===== config.mk =====
export PLATFORM = ihp-sg13g2
export DESIGN_NAME = add_sub_4bit_bist
export DESIGN_NICKNAME = d
export VERILOG_FILES = /design/src/rtl/add_sub_bist_pkg.sv /design/src/rtl/add_sub_ref_model.sv /design/src/rtl/add_sub_4bit_bist.sv
export SDC_FILE = /design/constraint.sdc
export NUM_CORES = 1
export LEC_CHECK = 0
export BUFFER_PORTS_ARGS = -buffer_cell sg13g2_buf_4
export CAP_MARGIN = 5
export CORE_ASPECT_RATIO = 1.1
export CORE_MARGIN = 24
export CORE_UTILIZATION = 41
export DETAILED_ROUTE_END_ITERATION = 8
export HOLD_SLACK_MARGIN = 0.15
export PLACE_DENSITY_LB_ADDON = 0.05
export SETUP_SLACK_MARGIN = 0.5
export SYNTH_ARGS = -nofsm -noshare
export SYNTH_HDL_FRONTEND = slang
export SYNTH_SLANG_ARGS = --single-unit

===== constraint.sdc =====
create_clock -name clk -period 4 [get_ports clk]
set_input_delay 0.6 -clock clk [delete_from_list [all_inputs] [get_ports clk]]
set_output_delay 0.6 -clock clk [all_outputs]
set_load 0.02 [all_outputs]

===== src/rtl/add_sub_bist_pkg.sv =====
// Shared definitions for the add_sub_4bit BIST: FSM encoding, vector count
// and the golden add/subtract function used by the reference model.
package add_sub_bist_pkg;

  typedef enum logic [1:0] {
    IDLE = 2'd0,
    RUN  = 2'd1,
    DONE = 2'd2
  } bist_state_t;

  localparam int BIST_WIDTH = 4;
  localparam int NUM_VEC    = 1 << (2*BIST_WIDTH+1);

  // Widest operand the golden function handles; callers truncate the result.
  localparam int MAX_W = 16;
  typedef logic [MAX_W:0] exp_t;

  // Golden result at w+1 bits: cin ? (a + ~b + 1) : (a + b), bit w is cout.
  function automatic exp_t add_sub_exp(input logic [MAX_W-1:0] a,
                                       input logic [MAX_W-1:0] b,
                                       input logic             cin,
                                       input int unsigned      w);
    exp_t mask;
    exp_t bx;
    exp_t s;
    mask = (exp_t'(1) << w) - exp_t'(1);
    bx   = cin ? (~{1'b0, b} & mask) : {1'b0, b};
    s    = {1'b0, a} + bx + exp_t'(cin);
    return s & ((mask << 1) | exp_t'(1));
  endfunction

endpackage


===== src/rtl/add_sub_ref_model.sv =====
// Combinational golden model: expected {cout,sum} for one operand/mode vector.
module add_sub_ref_model
  import add_sub_bist_pkg::*;
#(
  parameter int WIDTH = 4
) (
  input  logic [WIDTH-1:0] a_i,
  input  logic [WIDTH-1:0] b_i,
  input  logic             cin_i,
  output logic [WIDTH:0]   exp_o
);

  assign exp_o = (WIDTH+1)'(add_sub_exp(MAX_W'(a_i), MAX_W'(b_i), cin_i, WIDTH));

endmodule


===== src/rtl/add_sub_4bit_bist.sv =====
// Exhaustive on-chip self-test for the add_sub_4bit datapath.
// Sweeps vec_idx = {cin,B,A} through every value, one vector per cycle,
// compares the DUT's {cout,sum} against the golden model and counts
// mismatches in a saturating counter.
// Optional: define ADD_SUB_BIST_FAIL_LOG_EN to add fail_vec/fail_got, which
// record the index and observed result of the first mismatch in a sweep.
module add_sub_4bit_bist
  import add_sub_bist_pkg::*;
#(
  parameter int WIDTH     = 4,
  parameter int ERR_CNT_W = 10
) (
  input  logic                 clk,
  input  logic                 rst_n,
  input  logic                 start,
  output logic [WIDTH-1:0]     dut_a,
  output logic [WIDTH-1:0]     dut_b,
  output logic                 dut_cin,
  input  logic [WIDTH-1:0]     dut_sum,
  input  logic                 dut_cout,
  output logic                 busy,
  output logic                 done,
  output logic                 pass,
  output logic [ERR_CNT_W-1:0] err_cnt,
  output logic [2*WIDTH:0]     vec_idx
`ifdef ADD_SUB_BIST_FAIL_LOG_EN
  ,
  output logic [2*WIDTH:0]     fail_vec,
  output logic [WIDTH:0]       fail_got
`endif
);

  localparam int VW = 2*WIDTH + 1;

  bist_state_t          state_q;
  logic [VW-1:0]        vec_q;
  logic [ERR_CNT_W-1:0] err_q, err_d;
  logic                 busy_q, done_q, pass_q;
  logic [WIDTH:0]       exp_w, got_w;
  logic                 mismatch;
  logic                 last_vec;

`ifdef ADD_SUB_BIST_FAIL_LOG_EN
  logic                 fail_vld_q;
  logic [VW-1:0]        fail_vec_q;
  logic [WIDTH:0]       fail_got_q;
`endif

  // Vector mapping: A inner loop, B middle, cin outer.
  assign dut_a   = vec_q[WIDTH-1:0];
  assign dut_b   = vec_q[2*WIDTH-1:WIDTH];
  assign dut_cin = vec_q[2*WIDTH];

  add_sub_ref_model #(.WIDTH(WIDTH)) u_ref (
    .a_i   (vec_q[WIDTH-1:0]),
    .b_i   (vec_q[2*WIDTH-1:WIDTH]),
    .cin_i (vec_q[2*WIDTH]),
    .exp_o (exp_w)
  );

  assign got_w    = {dut_cout, dut_sum};
  assign mismatch = (got_w != exp_w);
  assign last_vec = &vec_q;

  // Next error count: bump on a mismatch while running, holding at all-ones.
  always_comb begin
    err_d = err_q;
    if (state_q == RUN && mismatch && !(&err_q))
      err_d = err_q + ERR_CNT_W'(1);
  end

  // Sweep FSM with vector counter, error counter and registered status.
  always_ff @(posedge clk or negedge rst_n) begin
    if (!rst_n) begin
      state_q    <= IDLE;
      vec_q      <= '0;
      err_q      <= '0;
      busy_q     <= 1'b0;
      done_q     <= 1'b0;
      pass_q     <= 1'b0;
`ifdef ADD_SUB_BIST_FAIL_LOG_EN
      fail_vld_q <= 1'b0;
      fail_vec_q <= '0;
      fail_got_q <= '0;
`endif
    end else begin
      case (state_q)
        IDLE, DONE: begin
          if (start) begin
            state_q    <= RUN;
            vec_q      <= '0;
            err_q      <= '0;
            busy_q     <= 1'b1;
            done_q     <= 1'b0;
            pass_q     <= 1'b0;
`ifdef ADD_SUB_BIST_FAIL_LOG_EN
            fail_vld_q <= 1'b0;
            fail_vec_q <= '0;
            fail_got_q <= '0;
`endif
          end
        end
        RUN: begin
          err_q <= err_d;
`ifdef ADD_SUB_BIST_FAIL_LOG_EN
          if (mismatch && !fail_vld_q) begin
            fail_vld_q <= 1'b1;
            fail_vec_q <= vec_q;
            fail_got_q <= got_w;
          end
`endif
          if (last_vec) begin
            // Last vector is checked on this edge; vec_idx parks at all-ones.
            state_q <= DONE;
            busy_q  <= 1'b0;
            done_q  <= 1'b1;
            pass_q  <= (err_d == '0);
          end else begin
            vec_q <= vec_q + VW'(1);
          end
        end
        default: state_q <= IDLE;
      endcase
    end
  end

  assign busy    = busy_q;
  assign done    = done_q;
  assign pass    = pass_q;
  assign err_cnt = err_q;
  assign vec_idx = vec_q;

`ifdef ADD_SUB_BIST_FAIL_LOG_EN
  assign fail_vec = fail_vec_q;
  assign fail_got = fail_got_q;
`endif

endmodule


==> metrics.txt, run 1 <==
Clk Latency, worst-skew pair=0.20 ns; Die W=between 100 and 150 um; CORE AREA=approximately 0.0073 mm2; share of layout cells above drive strength 1=0.191; Synth Flop Type=dfrbpq_1; TritonRoute pass-1 iters=4; top post-synthesis cells by count=o21ai_1, dfrbpq_1, nor2_1, inv_1, nand2_1; synthesized net count=roughly 230; vias in the first global route=1658; Netlist Area Pre-Place=0.00324 mm2; Area Overhead vs Synth=16.7%; number of max-fanout violations in the final report=0; DIE AREA=0.0187 mm2; gr usage total=0.0481; Peak VDD IR=1.93 mV; Area contributors post-synth=dfrbpq_1, o21ai_1, xnor2_1, mux2_1, nor2_1; most frequent cell after synthesis=o21ai_1; routed wire length=6420 um; Worst path slowest cell=a221oi_1; synth warn=1; drt wl/cell=24.0 um; RSZ-0062 raised after global routing=no; Syn Area/Cell=between 10 and 15 um2; DRC=0; final worst path period share=0.539; initial drt markers=72; CTS clock-pin slew for the worst setup and hold paths=0.05 ns; Crit. End Element=flop; CTS tree=built; Slew HR=0.877; Setup WS post-layout=approximately 1.8 ns; CP Class=flop to flop; R2R setup slack=~1.8 ns; cell taking the most area after synthesis=dfrbpq_1; crit-path max cell delay=0.28 ns; die height=141 um; count of input and output buffers=38; worst endpoint required time=4.07 ns; CTS Root Cell=buf_4; gpl congestion=0.497; actual slew at the worst max-slew pin=between 0.3 and 0.4 ns; worst hold path depth=2; worst endpoint data arrival time=2.23 ns; Reg2Reg Depth=12; Setup violations, final=0; cell mode on critical path=buf_1; Clock Sinks=24; I/O Pins=39; dpl hpwl=5170 um; setup total negative slack=0 ns; FF+latch count, synth=24; CTS H-tree depth=2; hold path endpoint=pass; Final #Nets=277; initial antenna violation count=0; CP Launch Type=flop; DR vias/cell=just under 6; via count=1591; Seq/Total Area, Yosys=0.363; status=complete, no violations; CP Max Fanout=8; Clock Path Buffers=2; n_diodes=0; Yosys cell types=33; total setup buffers inserted after CTS=0; dpl ws=1.86 ns; initial cell density of the core=0.440; fmax=0.464 GHz; post-CTS sizing=0; max-slew violations=0; Post-Syn Instances=224; GR Overflow Total=0; n_taps=0; min Tclk post-route=2.15 ns; Hold Startpoint=pass; max-cap viol count=0; CTS Buf Count=5; pin count of the biggest net entering global routing=9; P_leak=240 nW; Cell Rows=23; worst setup path startpoint=vec_idx[8]; clk_skew=0.00689 ns; PwrDens=257 mW/mm2; first-pass GRT wire length=10300 um; hold_buf cts=0; Cell Chain, Critical Path=buf_1, buf_1, xor2_1, a22oi_1, and3_1, a21oi_1, a221oi_1, a21oi_2, buf_1, and3_1, mux2_1, o21ai_1; Detail Route Antenna Nets=0; r2r startpoint=vec_idx[8]; HP Class=flop to flop; worst r2r dst=pass; Final Hold Fails=0; Yosys top cell area share=0.363
## cell type report
class	instances	area, um2
Fill cell	453	3570
Multi-Input combinational cell	167	1760
Sequential cell	24	1180
Timing Repair Buffer	56	682
Inverter	15	81.6
Clock buffer	5	72.6
## report_power, final
| group | internal (W) | switching, W |
|---|---|---|
| logic | 0.000200 | 0.000223 |
| registers | 0.000402 | 0.0000464 |
| clock network | 0.0000461 | 0.0000509 |
| total | 0.000648 | 0.000321 |
## critical path: cells and delay by family, from the launching register on
family / cells / cell delay [ns]
compound gates: 5 / 0.70
xor+xnor: 1 / 0.10
buf+inv: 3 / 0.53
flops: 1 / 0.24
mux: 1 / 0.13
simple gates: 2 / 0.34
## how the worst max path moves through the flow
stage | end | slack [ns] | cells past startpoint
finish | pass | 1.85 | 12
global route | pass | 1.67 | 12
CTS | pass | 1.84 | 12
detailed placement | pass | 1.86 | 12
global placement | pass | 1.89 | 12
floorplan | pass | 2.19 | 9
## layer usage
layer | part of all wire | track usage | wire [um]
Metal5 | 0.0022 | 0 | 14
Metal3 | 0.45 | 0.0803 | 2910
Metal4 | 0.023 | 0 | 146
Metal2 | 0.52 | 0.116 | 3350
## logic make-up (layout without fill, tap and decap cells)
kind of cell | after synthesis | in the layout | synth area share
buf+inv | 33 | 76 | 0.0914
xor+xnor | 20 | 20 | 0.0897
mux | 9 | 9 | 0.0516
flops | 24 | 24 | 0.363
simple gates | 94 | 94 | 0.270
compound gates | 44 | 44 | 0.134
## cells in the final DEF, fill, tap and decap left out, drive strengths merged, types with 2 or more instances in the layout
master / synthesis / routed
or2: 2 / 2
xnor2: 13 / 13
nand2: 15 / 15
buf: 18 / 61
nand3b: 2 / 2
a22oi: 3 / 3
nor2b: 10 / 10
inv: 15 / 15
and4: 2 / 2
a21oi: 8 / 8
dfrbpq: 24 / 24
a221oi: 2 / 2
mux2: 9 / 9
o21ai: 29 / 29
nor3: 4 / 4
and2: 8 / 8
nand3: 13 / 13
nor2: 17 / 17
nand4: 7 / 7
xor2: 7 / 7
a21o: 2 / 2
nand2b: 6 / 6
and3: 6 / 6
## stage by stage
step	cells	area [um2]	total power [W]	hold WS (ns)	util
global placement	262	3700	0.000885	0.288	0.504
floorplan	224	3240	0.000736	0.284	-
CTS	267	3780	0.000982	0.308	0.514
detailed placement	262	3700	0.000884	0.294	0.504
global route	267	3780	0.00104	0.326	0.514
finish	267	3780	0.000969	0.308	0.514
## state kept, by name, summed over array words and instances (netlist names)
signal,count
err_cnt,10
vec_idx,9
state_q,2
busy,1
done,1
pass,1
(Power assumes the default switching activity.)
==> run 2, diff against run 1 <==
--- a/config.mk
+++ b/config.mk
@@ -5,6 +5,7 @@
 export SDC_FILE = /design/constraint.sdc
 export NUM_CORES = 1
 export LEC_CHECK = 0
+export ABC_AREA = 1
 export BUFFER_PORTS_ARGS = -buffer_cell sg13g2_buf_4
 export CAP_MARGIN = 5
 export CORE_ASPECT_RATIO = 1.1
==> constraint.sdc (replaced) <==
create_clock -name clk -period 2.2 [get_ports clk]
set_input_delay 0.33 -clock clk [delete_from_list [all_inputs] [get_ports clk]]
set_output_delay 0.33 -clock clk [all_outputs]
set_load 0.02 [all_outputs]
==> run 2 against run 1 <==
  * Global-route usage barely moved
  * Maximum frequency rose by 14%
  * Total power rose by 77%
  * Sequential share of layout area rose by 3.0 points
  * Largest power group unchanged
  * Hold slack improved by 0.0063 ns
  * Highest routed layer is now Metal4
  * Largest cell class unchanged
  * Cell count fell by 2.6%
  * Register-to-register slack got worse by 1.5 ns
==> metrics.txt, run 2 <==
status=complete, no violations (unchanged); CTS tree=built (unchanged); routed wire length=5620 um (was 6420 um); Area contributors post-synth=dfrbpq_1, nand2_1, xnor2_1, nor2_1, inv_1 (was dfrbpq_1, o21ai_1, xnor2_1, mux2_1, nor2_1); Syn Area/Cell=13.3 um2 (was 14.4 um2); commonest non-fill, non-tap cell in the layout=buf_4 (unchanged); CTS Root Cell=buf_4 (unchanged); initial drt markers=50 (was 72); Final Hold Fails=0 (unchanged); Die W=125 um (was 133 um); cell mode on critical path=xnor2_1 (was buf_1); r2r startpoint=vec_idx[8] (unchanged); CTS clock-pin slew for the worst setup and hold paths=0.05 ns (about the same); Cell Chain, Critical Path=xnor2_1, xnor2_1, buf_1, xnor2_1, xnor2_1, nor2_1, nand3_1, nand3_1, buf_2, nor3_2, nand3_1, nand2_1, nand2_2, nor2_1, nand2_1, nand2_1 (was buf_1, buf_1, xor2_1, a22oi_1, and3_1, a21oi_1, a221oi_1, a21oi_2, buf_1, and3_1, mux2_1, o21ai_1); P_leak=186 nW (was 240 nW); CTS H-tree depth=2 (unchanged); RSZ-0062 raised after global routing=yes (was no); Clk Latency, worst-skew pair=0.19 ns (was 0.20 ns); top post-synthesis cells by count=nand2_1, inv_1, dfrbpq_1, nor2_1, o21ai_1 (was o21ai_1, dfrbpq_1, nor2_1, inv_1, nand2_1); dpl cells=235 (was 262); most frequent cell after synthesis=nand2_1 (was o21ai_1); number of max-fanout violations in the final report=0 (unchanged); most frequent cells in the layout=buf_4, nand2_1, inv_1 (was buf_4, o21ai_1, dfrbpq_1); n_diodes=0 (unchanged); Reg power frac=0.483 (was 0.463); DIE AREA=0.0166 mm2 (was 0.0187 mm2); Sw Pwr=0.000565 W (was 0.000321 W); max-slew violations=0 (unchanged); grt peak-use layer=Metal2 (unchanged); setup total negative slack=0 ns (unchanged); gr usage total=0.0480 (was 0.0481); HP Class=flop to flop (unchanged); max-cap viol count=0 (unchanged); worst hold path depth=2 (unchanged); Comb power frac=0.404 (was 0.437); total power=0.00171 W (was 0.000969 W); worst endpoint data arrival time=1.97 ns (was 2.23 ns); Netlist Area Pre-Place=0.00267 mm2 (was 0.00324 mm2); Metal2 Usage GRT=0.117 (was 0.116); Reg2Reg Depth=16 (was 12); CTS Buf Count=5 (unchanged); Crit. End Element=flop (unchanged); final worst path period share=0.859 (was 0.539); hold_buf cts=0 (unchanged); initial antenna violation count=0 (unchanged); Clock power frac=0.113 (was 0.100); R2R setup slack=0.31 ns (was 1.85 ns); min Tclk post-route=1.89 ns (was 2.15 ns); Metal3 Use GR=0.0792 (was 0.0803); Clock Sinks=24 (unchanged); Post-Syn Instances=200 (was 224); Worst path slowest cell=dfrbpq_2 (was a221oi_1); number of non-filler instances in the completed layout=260 (was 267); drt wl/cell=21.6 um (was 24.0 um); count of input and output buffers=38 (unchanged); FF+latch count, synth=24 (unchanged); first-pass GRT wire length=8930 um (was 10300 um); crit-path max cell delay=0.22 ns (was 0.28 ns); Peak VDD IR=6.01 mV (was 1.93 mV); Cell Rows=21 (was 23); synthesized net count=208 (was 232); Slew HR=0.834 (was 0.877); CP Launch Type=flop (unchanged); pin count of the biggest net entering global routing=9 (unchanged); n_taps=0 (unchanged); gpl congestion=0.510 (was 0.497); DRC=0 (unchanged); hold path endpoint=busy (was pass); clk_skew=0.00557 ns (was 0.00689 ns); die height=133 um (was 141 um); via count=1392 (was 1591); Hold Startpoint=busy (was pass); GR Overflow Total=0 (unchanged); Metal4 GRT Util=0 (unchanged); DR vias/cell=5.35 (was 5.96); vias in the first global route=1376 (was 1658); worst r2r dst=pass (unchanged); Detail Route Antenna Nets=0 (unchanged); actual slew at the worst max-slew pin=0.417 ns (was 0.309 ns); P_int=0.00115 W (was 0.000648 W); Setup violations, final=0 (unchanged); Clock Path Buffers=2 (unchanged); Seq/Total Area, Yosys=0.441 (was 0.363); initial cell density of the core=0.438 (was 0.440); I/O Pins=39 (unchanged); switching share of power=0.330 (was 0.331); CORE AREA=0.00610 mm2 (was 0.00734 mm2); TritonRoute pass-1 iters=4 (unchanged); CP Max Fanout=5 (was 8); cell taking the most area after synthesis=dfrbpq_1 (unchanged); Final #Nets=267 (was 277); synth warn=1 (unchanged); Yosys cell types=22 (was 33); CP Class=flop to flop (unchanged); Hold WS=0.314 ns (was 0.308 ns); dpl hpwl=4450 um (was 5170 um); Area Overhead vs Synth=29.8% (was 16.7%); worst endpoint required time=2.28 ns (was 4.07 ns); Yosys top cell area share=0.441 (was 0.363); PwrDens=494 mW/mm2 (was 257 mW/mm2); fmax=0.529 GHz (was 0.464 GHz); max reg flops=10 (unchanged); Synth Flop Type=dfrbpq_1 (unchanged); share of layout cells above drive strength 1=0.246 (was 0.191)
[run 2: worst max-delay path by stage]
stage / from / endpoint / slack (ns) / depth (start not counted)
5_1_grt: vec_idx[8] / pass / 0.09 / 16
6_report: vec_idx[8] / pass / 0.31 / 16
4_1_cts: vec_idx[8] / pass / 0.34 / 19
3_3_place_gp: vec_idx[8] / pass / 0.30 / 16
2_1_floorplan: vec_idx[8] / pass / 0.52 / 17
3_5_place_dp: vec_idx[8] / pass / 0.28 / 15
[run 2: metrics by stage]
stage / worst slack, ns / utilization / instance area, um2
6_report: 0.311 / 0.568 / 3460
2_1_floorplan: 0.517 / - / 2670
5_1_grt: 0.0919 / 0.568 / 3460
3_3_place_gp: 0.299 / 0.525 / 3200
3_5_place_dp: 0.278 / 0.525 / 3200
4_1_cts: 0.343 / 0.560 / 3410
[run 2: critical path, delay by kind of cell, from the launching register on]
| kind | cells | cell delay, ns |
|---|---|---|
| XOR/XNOR | 4 | 0.53 |
| flip-flops | 1 | 0.22 |
| buffers and inverters | 2 | 0.22 |
| AND/OR/NAND/NOR | 10 | 0.83 |
[run 2: cell families after synthesis]
| kind of cell | share of synthesized area |
|---|---|
| AOI/OAI and AO/OA | 0.0992 |
| xor gates and xnor gates | 0.0816 |
| buffers and inverters | 0.0836 |
| DFF | 0.441 |
| and+or+nand+nor | 0.295 |
[run 2: what timing repair did]
item                       4_1_cts  5_1_grt
setup endpoints to repair        8       19
gates resized for setup          6        6
setup buffers                   13        4
pin swaps                       12       10
[run 2: layout make-up]
cell class / count / area (um2)
multi-input cells: 139 / 1310
repair buffers: 61 / 724
flip-flops and latches: 24 / 1180
inverters: 28 / 158
clock buffers: 8 / 94.3
fillers: 347 / 2630
[run 2: power groups by stage]
stage	registers (W)	logic, W	clock network, W
after CTS	0.000827	0.000678	0.000203
after global routing	0.000839	0.000771	0.000220
final	0.000827	0.000691	0.000193
after detailed placement	0.000834	0.000662	0
after floorplan	0.000866	0.000354	0
after global placement	0.000830	0.000658	0
[run 2: layer usage]
metal,wire length (um),vias to the layer above
Metal1,-,767
Metal2,2930,607
Metal3,2560,18
Metal4,122,0
Metal5,0,-
==> run 3, diff against run 2 <==
--- a/config.mk
+++ b/config.mk
@@ -10,7 +10,7 @@
 export CAP_MARGIN = 5
 export CORE_ASPECT_RATIO = 1.1
 export CORE_MARGIN = 24
-export CORE_UTILIZATION = 41
+export CORE_UTILIZATION = 49
 export DETAILED_ROUTE_END_ITERATION = 8
 export HOLD_SLACK_MARGIN = 0.15
 export PLACE_DENSITY_LB_ADDON = 0.05
==> constraint.sdc (replaced) <==
create_clock -name clk -period 1.7 [get_ports clk]
set_input_delay 0.255 -clock clk [delete_from_list [all_inputs] [get_ports clk]]
set_output_delay 0.255 -clock clk [all_outputs]
set_load 0.02 [all_outputs]
==> run 3 against run 2 <==
  * The run now ends with setup timing unresolved
  * Via count up 15%
  * Sequential cell count unchanged
  * First-iteration DRC count up 110%
  * Die area down 10%
  * Hold slack worse by 0.049 ns
  * Worst setup slack worse by 0.51 ns
  * Non-clock buffer count up 22
  * Clock skew down 0.0023 ns
  * Cell count up 8.1%
  * Register-to-register slack worse by 0.51 ns
  * Sequential share of layout area down 2.3 points
==> metrics.txt, run 3 (same netlist as run 2, synthesis figures left out) <==
Top delay family on crit path=simple AND/OR/NAND/NOR gates (unchanged); initial cell density of the core=0.530 (was 0.438); Clk Latency, worst-skew pair=0.19 ns (about the same); via count=1595 (was 1392); Setup violations, final=8 (was 0); Clock Sinks=24 (unchanged); post-route cell area=0.00373 mm2 (was 0.00346 mm2); most frequent cells in the layout=buf_4, buf_1, nand2_1 (was buf_4, nand2_1, inv_1); number of non-filler instances in the completed layout=281 (was 260); DIE AREA=0.0148 mm2 (was 0.0166 mm2); CTS clock-pin slew for the worst setup and hold paths=0.05 ns (about the same); CTS Buf Count=5 (unchanged); final worst path period share=1.12 (was 0.859); GR Overflow Total=0 (unchanged); Metal3 WL=2720 um (was 2560 um); CP Class=flop to flop (unchanged); CTS H-tree depth=2 (unchanged); worst endpoint required time=1.78 ns (was 2.28 ns); worst endpoint data arrival time=1.97 ns (about the same); cell mode on critical path=xnor2_1 (unchanged); I/O Pins=39 (unchanged); P_leak=107 nW (was 186 nW); n_taps=0 (unchanged); Area Overhead vs Synth=39.8% (was 29.8%); clk_skew=0.00324 ns (was 0.00557 ns); Comb power frac=0.452 (was 0.404); Filler Cell Count=242 (was 347); gr usage total=0.0582 (was 0.0480); CTS Root Cell=buf_4 (unchanged); pin count of the biggest net entering global routing=9 (unchanged); n_diodes=0 (unchanged); wl on Metal2=3410 um (was 2930 um); Detail Route Antenna Nets=0 (unchanged); CORE AREA=0.00503 mm2 (was 0.00610 mm2); CP Launch Type=flop (unchanged); first-pass GRT wire length=9780 um (was 8930 um); Cell Chain, Critical Path=buf_2, xnor2_1, xnor2_1, buf_1, nor3_2, nor2_1, xnor2_1, nand3_1, nand3_1, nor3_2, buf_2, xnor2_1, nand3_1, nor2_1, nand2_1, nand2_1 (was xnor2_1, xnor2_1, buf_1, xnor2_1, xnor2_1, nor2_1, nand3_1, nand3_1, buf_2, nor3_2, nand3_1, nand2_1, nand2_2, nor2_1, nand2_1, nand2_1); dpl hpwl=4770 um (was 4450 um); Hold WS=0.265 ns (was 0.314 ns); min Tclk post-route=1.90 ns (was 1.89 ns); RSZ-0062 raised after global routing=yes (unchanged); Cell Rows=19 (was 21); drt wl/cell=23.0 um (was 21.6 um); Final Hold Fails=0 (unchanged); Clock power frac=0.102 (was 0.113); number of max-fanout violations in the final report=0 (unchanged); Clock Path Buffers=2 (unchanged); Metal4 WL=332 um (was 122 um); crit-path max cell delay=0.22 ns (about the same); Die W=118 um (was 125 um); Reg power frac=0.446 (was 0.483); share of layout cells above drive strength 1=0.320 (was 0.246); PwrDens=645 mW/mm2 (was 494 mW/mm2); TritonRoute pass-1 iters=4 (unchanged); Setup WS post-layout=-0.198 ns (was 0.311 ns); failing checks=setup timing; status=complete, but fails checks (was complete, no violations); dpl cells=256 (was 235); HP Class=input pin to asynchronous set/reset pin (was flop to flop); CTS tree=built (unchanged); commonest non-fill, non-tap cell in the layout=buf_4 (unchanged); initial antenna violation count=0 (unchanged); Crit. End Element=flop (unchanged); Area after DPL=0.00337 mm2 (was 0.00320 mm2); DRC=0 (unchanged); count of input and output buffers=38 (unchanged); max reg flops=10 (unchanged); gpl congestion=0.515 (was 0.510); max layer used=Metal4 (unchanged); Final #Nets=289 (was 267); Sw Pwr=0.000825 W (was 0.000565 W); vias in the first global route=1535 (was 1376); max-cap viol count=0 (unchanged); Worst path slowest cell=dfrbpq_2 (unchanged); P_int=0.00158 W (was 0.00115 W); CP Buf/Inv Count=3 (was 2); switching share of power=0.343 (was 0.330); DR vias/cell=5.68 (was 5.35); Slew HR=0.889 (was 0.834); max-slew violations=0 (unchanged); routed wire length=6450 um (was 5620 um); fmax=0.527 GHz (was 0.529 GHz); initial drt markers=103 (was 50); actual slew at the worst max-slew pin=0.277 ns (was 0.417 ns); Peak VDD IR=13.4 mV (was 6.01 mV); die height=125 um (was 133 um); total power=0.00241 W (was 0.00171 W); CP Max Fanout=4 (was 5)
[run 3: final timing paths]
kind                       startpoint  cells past startpoint          to  slack, ns
max                        vec_idx[8]                     16        pass      -0.20
min                             rst_n                      1  err_cnt[8]       0.27
min in group clk                 busy                      2        busy       0.29
max in group asynchronous       rst_n                      2  vec_idx[1]       1.14
max reg2reg                vec_idx[8]                     16        pass      -0.20
min reg2reg                      busy                      2        busy       0.29
[run 3: cell type report]
class	instances	area [um2]	share of cell area
multi-input cells	139	1380	0.369
repair buffers	83	904	0.242
inverters	28	178	0.0477
flip-flops and latches	24	1190	0.318
clock buffers	7	87.1	0.0233
[run 3: layer usage]
layer | GRT usage | vias to the layer above
Metal1 | - | 812
Metal2 | 0.149 | 732
Metal3 | 0.0901 | 51
Metal4 | 0 | 0
Metal5 | 0 | -
[run 3: power by group through the flow]
stage	clock [W]	combinational [W]	sequential, W
4_1_cts	0.000251	0.000929	0.00107
2_1_floorplan	0	0.000459	0.00112
6_report	0.000245	0.00109	0.00107
3_5_place_dp	0	0.000892	0.00108
3_3_place_gp	0	0.000874	0.00107
5_1_grt	0.000274	0.00119	0.00109
[run 3: per-stage QoR]
stage | TNS [ns] | worst slack (ns) | utilization
4_1_cts | -0.278 | -0.0893 | 0.703
2_1_floorplan | 0 | 0.0176 | -
5_1_grt | -2.21 | -0.330 | 0.741
3_3_place_gp | -0.00497 | -0.00497 | 0.669
6_report | -0.977 | -0.198 | 0.741
3_5_place_dp | -0.235 | -0.0946 | 0.669
[run 3: repair_timing]
item | in CTS | in global routing
pin swaps | 11 | 9
setup buffers | 6 | 12
endpoints found under the setup margin | 24 | 24
resized for setup | 12 | 26
hold buffers | 0 | 0
